## config.mk

```make
export PLATFORM = ihp-sg13g2
export DESIGN_NAME = piso_serializer
export DESIGN_NICKNAME = d
export VERILOG_FILES = /design/src/rtl/piso_serializer.sv
export SDC_FILE = /design/constraint.sdc
export NUM_CORES = 1
export LEC_CHECK = 0
export ABC_AREA = 1
export CAP_MARGIN = 20
export CORE_AREA = 24 24 87 90
export CTS_CLUSTER_DIAMETER = 150
export DETAILED_ROUTE_END_ITERATION = 8
export DIE_AREA = 0 0 111 114
export DONT_BUFFER_PORTS = 1
export GPL_TIMING_DRIVEN = 0
export PLACE_DENSITY_LB_ADDON = 0.12
export SETUP_SLACK_MARGIN = 0.4
export SLEW_MARGIN = 20
export SYNTH_ARGS = -nofsm -noshare
export SYNTH_HDL_FRONTEND = slang
export SYNTH_SLANG_ARGS = --single-unit
```

## constraint.sdc

```tcl
create_clock -name clk -period 1.2 [get_ports clk]
set_input_delay 0.12 -clock clk [delete_from_list [all_inputs] [get_ports clk]]
set_output_delay 0.12 -clock clk [all_outputs]
set_load 0.02 [all_outputs]
```

## src/rtl/piso_serializer.sv

```systemverilog
// Parallel-in, serial-out transmitter: accepts a WIDTH-bit word on a valid/ready
// handshake and shifts it out MSB- or LSB-first, one bit per unpaused cycle.
module piso_serializer #(
    parameter int WIDTH = 8
) (
    input  logic             clk,
    input  logic             reset,
    input  logic             load_valid,
    output logic             load_ready,
    input  logic [WIDTH-1:0] load_data,
    input  logic             load_dir,
    input  logic             shift_pause,
    output logic             shift_out,
    output logic             shift_en,
    output logic             frame_done,
    output logic             busy,
    output logic             state_dbg
);

    localparam int CW = (WIDTH > 1) ? $clog2(WIDTH) : 1;
    localparam logic [CW-1:0] LAST = CW'(WIDTH - 1);

    typedef enum logic {
        IDLE  = 1'b0,
        SHIFT = 1'b1
    } state_e;

    state_e           state, state_next;
    logic [CW-1:0]    count, count_next;
    logic [WIDTH-1:0] data_q, data_next;
    logic             dir_q, dir_next;
    logic             last_bit;
    logic             accept;
    logic [CW-1:0]    msb_idx;

    // Handshake: a word transfers on any rising edge where load_valid && load_ready.
    // load_ready never depends on load_valid; the producer holds the word until taken.
    always_comb begin
        state_next = state;
        count_next = count;
        data_next  = data_q;
        dir_next   = dir_q;
        last_bit   = (state == SHIFT) && (count == LAST) && !shift_pause;
        load_ready = (state == IDLE) || last_bit;
        accept     = load_valid && load_ready;

        case (state)
            IDLE: begin
                if (accept) begin
                    state_next = SHIFT;
                    count_next = '0;
                    data_next  = load_data;
                    dir_next   = load_dir;
                end
            end
            SHIFT: begin
                if (!shift_pause) begin
                    if (count == LAST) begin
                        count_next = '0;
                        // Loading in the last-bit cycle keeps shift_en contiguous across words.
                        if (accept) begin
                            data_next = load_data;
                            dir_next  = load_dir;
                        end else begin
                            state_next = IDLE;
                        end
                    end else begin
                        count_next = count + 1'b1;
                    end
                end
            end
            default: state_next = IDLE;
        endcase
    end

    always_ff @(posedge clk) begin
        if (reset) begin
            state  <= IDLE;
            count  <= '0;
            data_q <= '0;
            dir_q  <= 1'b0;
        end else begin
            state  <= state_next;
            count  <= count_next;
            data_q <= data_next;
            dir_q  <= dir_next;
        end
    end

    // shift_out is selected only from registered state, never from load_*.
    always_comb begin
        msb_idx    = LAST - count;
        busy       = (state == SHIFT);
        shift_en   = (state == SHIFT) && !shift_pause;
        frame_done = last_bit;
        state_dbg  = state;
        shift_out  = 1'b0;
        if (state == SHIFT) begin
            shift_out = dir_q ? data_q[msb_idx] : data_q[count];
        end
    end

endmodule

```

# Word-level counts from Yosys, hierarchy flattened
# Cells that the tools add are included.
# word_totals
ff_bits	13
input_bits	13
output_inout_bits	6
elab_cells	43
# op_classes
add_sub_neg	2
order_cmp	2
eq_ne	4
n_mux	22
bitwise_logic	1
reduce_logical	8
# op_table
operator	n
$mux 8	3
$pmux 8 s2	1
$mux 1	10
$mux 3	3
$lt 3x4->1 const B	2
$bmux 1 s3	2
$pmux 3 s2	1
$logic_and 1x1->1	4
$ne 2x2->1 const B	2
$pmux 1 s2	2
$reduce_and 2->1	2
$add 3x1->3 const B	1
$eq 3x3->1 const B	1
$sub 3x3->3 const A	1
$ne 2x1->1 const B	1
$logic_not 1->1	1
$logic_or 1x1->1	1
$not 1->1	1

# Logic depth before layout (Yosys ltp)
# logic_depth
ltp_word	9
depth_mapped	9
ltp_nobuf	9

# Worst setup path before layout
# OpenSTA, ideal clock, no wires.
# synth_path
path_kind	register to register
start	register count[0]
end	register state (netlist: busy)
setup_ps	132
arrival_time_ps	773
required_time_ps	1068
path_slack_ps	295
stages_incl_launch_ff	9
n_path_buf	1
period_less_slack_ps	905
cell_sequence	dfrbpq_1 -> nand2_2 -> inv_2 -> nand2_2 -> nand2_1 -> nand2_2 -> buf_4 -> inv_1 -> a21oi_1
# synth_via
elab_chain_cells	9
# synth_rtl
item	line_no	rtl
start: declaration	29	logic [CW-1:0] count, count_next;
start signal: assignment	84	count <= count_next;
$eq 3x3->1 (*)	43	last_bit = (state == SHIFT) && (count == LAST) && !shift_pause;
$logic_and 1x1->1 (*) (2 in a row)	43	
$logic_or 1x1->1 (*)	44	load_ready = (state == IDLE) || last_bit;
named net load_ready	9	output logic load_ready,
$logic_and 1x1->1 (*)	45	accept = load_valid && load_ready;
$mux 1 (*)	49, 61	
$mux 1	58	if (count == LAST) begin
$mux 1	57	if (!shift_pause) begin
$pmux 1 s2 (*)	47	case (state)
end signal: assignment	83	state <= state_next;
end: declaration	28	state_e state, state_next;
# Mark *: on every way through the listed nets, which the timed path passes. The rest lies on a longest branch.
# A chain may end at the register's enable or synchronous reset.

# Worst setup path after layout
# layout_path
start	register count[2]
end	output port shift_out
# layout_via
elab_chain_cells	5
word_cells_on_any_way	7
classes_between	add/sub (1); mux (6)
# layout_rtl
item	line_no	rtl
$sub 3x3->3	92	msb_idx = LAST - count;
$bmux 1 s3	99	shift_out = dir_q ? data_q[msb_idx] : data_q[count];
$mux 1 (implied by the code)	99	
$mux 1 (*)	99	
$mux 1 (*)	98	if (state == SHIFT) begin
end: declaration	13	output logic shift_out,
# Every way passes the cells marked *; elsewhere a longest branch is shown, timed or not. The select of a mux whose other input is x is not followed.

==> results.txt <==
- In the global route stage, overall resource usage came out at 0.03870.
- Number of sinks driven by the clock tree: 13
- The number of hold-slack violations in the final timing report is 0.
- Crit-path cells: buf_1 -> inv_4 -> nand2_1 -> nand2_2 -> nor2_1 -> nor2_1 -> nand2_1 -> nand2_1 -> nor2b_2
* Metal3 routed wirelength: 1.294 mm
- Dpl hpwl: 2.431 mm
- The average instance in the mapped netlist occupies 13.53 sq um.
- The max-fanout violation count is 0.
* Floorplan die area: 12650 sq um
- Across the run, the number of max-cap violations was 0.
- In this run the tightest slew margin relative to its limit is 0.8969.
- Net Sw Frac: 0.2196
- Of all cell types, the one taking the most synthesized area is dfrbpq_1.
- Max Fanout on Critical Path: 6
* NumNets Final: 173
* Final non-filler cell total: 159
* Clock tree from TritonCTS: built
- The endpoint identified for the worst register-to-register timing path is data_q[6]$_SDFFE_PP0P_.
- Final period utilization: 0.9656
- The initial antenna violation count came to 0.
- Routed length on Metal4: 95 microns
- Total power for the finished layout comes to 0.9914 mW.
- Endpoint arrival time on the critical path: 1.04 ns
- The first global-routing pass estimated 5.270 mm of wire.
- The smallest clock period supported by the final layout is computed as 1.159 ns.
* Total global routing overflow: 0
* Unrepaired setup endpoints after global routing: yes
* PortBufs: 0
- For this run, the number of Yosys warnings is 1.
- Delay contributed by the slowest stage of the critical path: 0.22 ns
- Number of iterations in the first detailed-routing pass: 4
* Vias per std cell: 5.176
- After synthesis the cells add up to 1597 sq um.
- Sequential share of power: 0.647
* Power per unit of standard cell area: 460.7 nW/um^2
* Origin of the critical flop-to-flop path: count[1]$_SDFFE_PP0P_
- Synthesis-stage register bit count: 13
- The flow ran to the end, and the final reports show no timing, DRC or antenna violations.
* Number of buffers on the longest clock path: 2
- Among all stages on the critical path, the largest delay is contributed by dfrbpq_2.
- The final-report max-slew violation count was 0.
* Element type at the critical path start: flop
* Part of the total power dissipated in combinational logic: 0.206
- In the synthesized netlist, the number of instances is 118.
- Clock latency on the worst-skew pair: 0.18 ns
* Main area contributors after synthesis: dfrbpq_1 (40%), nor3_2 (17%), nand2_1 (13%), nor2_1 (10%), nor2b_1 (3.4%)
- Clock skew on the completed layout was measured at 0.0004282 ns.
* Total number of vias: 823
- Reg2Reg Depth: 10
* WL final: 3.411 mm
- Maximum clock rate: 863.1 MHz
* Core region area: 3803 sq um
- Beginning of the critical path: count[2]$_SDFFE_PP0P_
- Initial standard-cell utilization of the core: 0.4198
- Number of global-route vias before repair: 858
- The filler cells instantiated in the layout total 219.
- In this run the count of I/O pins placed on the die edge is 19.
- Die span in x: 111 microns
- Counting stages on the worst path, the most repeated cell is nand2_1.
- For this run, design rule violations remaining after detail routing come to 0.
* Category of the worst setup path capture point: primary output
- For this run, the register share of the synthesized area comes to 0.3989.
* End of the critical path: shift_out
- Iteration-0 DRC count of the detailed router: 33
* Worst hold start: reset
- Metal2 WL: 2.022 mm
- Counting tap cells, the placed design contains a total of 135 instances.
- Type of the worst setup path: reg -> out
- H-tree depth: 1
- Final ANT Viol Nets: 0
- Fraction of layout cells with a size suffix above 1: 0.3396
- Maximum vdd ir drop: 0.004479 V
- Net Switching: 0.2177 mW
- Highest routed metal layer: Metal4
* Leakage: 114.8 nW
- R2R setup slack: 0.17 ns
- Row count: 16
- Proportion of power drawn by the clock network: 0.147
- The die is 114 microns tall.
- Largest net degree at the start of global routing: 9
- Area Overhead vs Synth: 34.77%
- The tree is rooted in a buf_2.
* Number of distinct library cells after synthesis: 18
- WL/cell: 21.45 microns
- The share of synthesized area in the top cell type comes to 0.3989.
- Tightest Hold Check Type: in -> reg
- Across the placement rows, the number of tap cells is 0.
- Clock tree synthesis inserted a total of 3 buffers.
- The number of antenna diodes in the final layout is 0.
- Placer's final routability congestion estimate: 0.4685
* Post-CTS clock slew at the launch and capture registers of the worst setup and hold paths: 0.07 ns
- Required time worst endpoint: 1.08 ns
- The internal portion of the total power is 0.7736 mW.
* Transition time at the pin with the least slew margin: 0.2585 ns
- Setup violations remaining at the end of the flow were counted as 0.
==> layer usage <==
| metal | up-vias | track usage |
|---|---|---|
| Metal5 | - | 0 |
| Metal3 | 16 | 0.05541 |
| Metal4 | 0 | 0.003085 |
| Metal2 | 357 | 0.1034 |
| Metal1 | 450 | - |
==> logic make-up after synthesis <==
kind of cell,Yosys count,synth area share
simple gates,82,0.4932
buf+inv,15,0.06364
flops,13,0.3989
compound gates,7,0.03977
other cells,1,0.004545
==> layout by cell type, fill, tap and decap left out, types with 8 or more instances in the layout <==
cell type	netlist	final
inv_1	9	8
nand2_2	3	11
nand2_1	28	20
tiehi	1	13
nor2_1	22	20
dfrbpq_1	13	9
buf_1	3	22
nor3_2	17	18
==> metrics by stage <==
step	cell area, sq um	setup slack (ns)	TNS (ns)	hold slack, ns	utilization
finish	2152	0.04132	0	0.05803	0.5658
global route	2152	-0.04711	-0.04711	0.05169	0.5658
CTS	2119	0.06855	0	0.05252	0.5573
detailed placement	1749	0.02880	0	0.1788	0.4599
global placement	1713	0.2178	0	0.1788	0.4504
floorplan	1713	0.3719	0	0.1763	-
==> power by group through the flow <==
stage	clock network [mW]	logic, mW	registers, mW
global placement	0	0.133	0.651
global route	0.168	0.226	0.642
finish	0.145	0.205	0.641
floorplan	0	0.114	0.646
detailed placement	0	0.140	0.651
CTS	0.149	0.199	0.640
==> critical path, delay by kind of cell (launching register included) <==
family,cells,cell delay [ns]
and+or+nand+nor,7,0.51
buffers and inverters,2,0.14
DFF,1,0.22
==> Yosys cell counts (all sizes together) <==
cell type  number
nand2          31
tiehi           1
nor3           20
nand2b          1
nor2b           6
a21oi           4
nand3b          1
nor2           23
inv            10
buf             5
o21ai           3
dfrbpq         13
==> sequential cells by signal, indices dropped and copies added (netlist names) <==
signal / flops
busy: 1
count: 3
data_q: 8
dir_q: 1
==> worst min path at each step <==
stage | to | cells past startpoint
floorplan | data_q[5]$_SDFFE_PP0P_ | 1
global placement | data_q[5]$_SDFFE_PP0P_ | 1
detailed placement | data_q[5]$_SDFFE_PP0P_ | 1
CTS | count[0]$_SDFFE_PP0P_ | 3
global route | count[0]$_SDFFE_PP0P_ | 3
finish | count[0]$_SDFFE_PP0P_ | 3
==> layout make-up <==
cell class | count | area, sq um | area share
Inverter | 10 | 74.39 | 0.03457
Clock inverter | 1 | 5.443 | 0.002530
Multi-Input combinational cell | 89 | 914.5 | 0.4250
Tie cell | 13 | 94.35 | 0.04384
Clock buffer | 3 | 27.22 | 0.01265
Buffer | 5 | 68.95 | 0.03204
Timing Repair Buffer | 25 | 323.0 | 0.1501
Sequential cell | 13 | 644.1 | 0.2993
==> timing repair <==
item / in CTS / in global routing
endpoints found under the hold margin: 1 / 0
hold buffers: 1 / 0
gates cloned: 0 / 0
setup buffers: 16 / 3
resized for setup: 29 / 3
setup endpoints to repair: 18 / 17
pin swaps: 11 / 6
No activity file was read; power rests on OpenSTA's default activity.
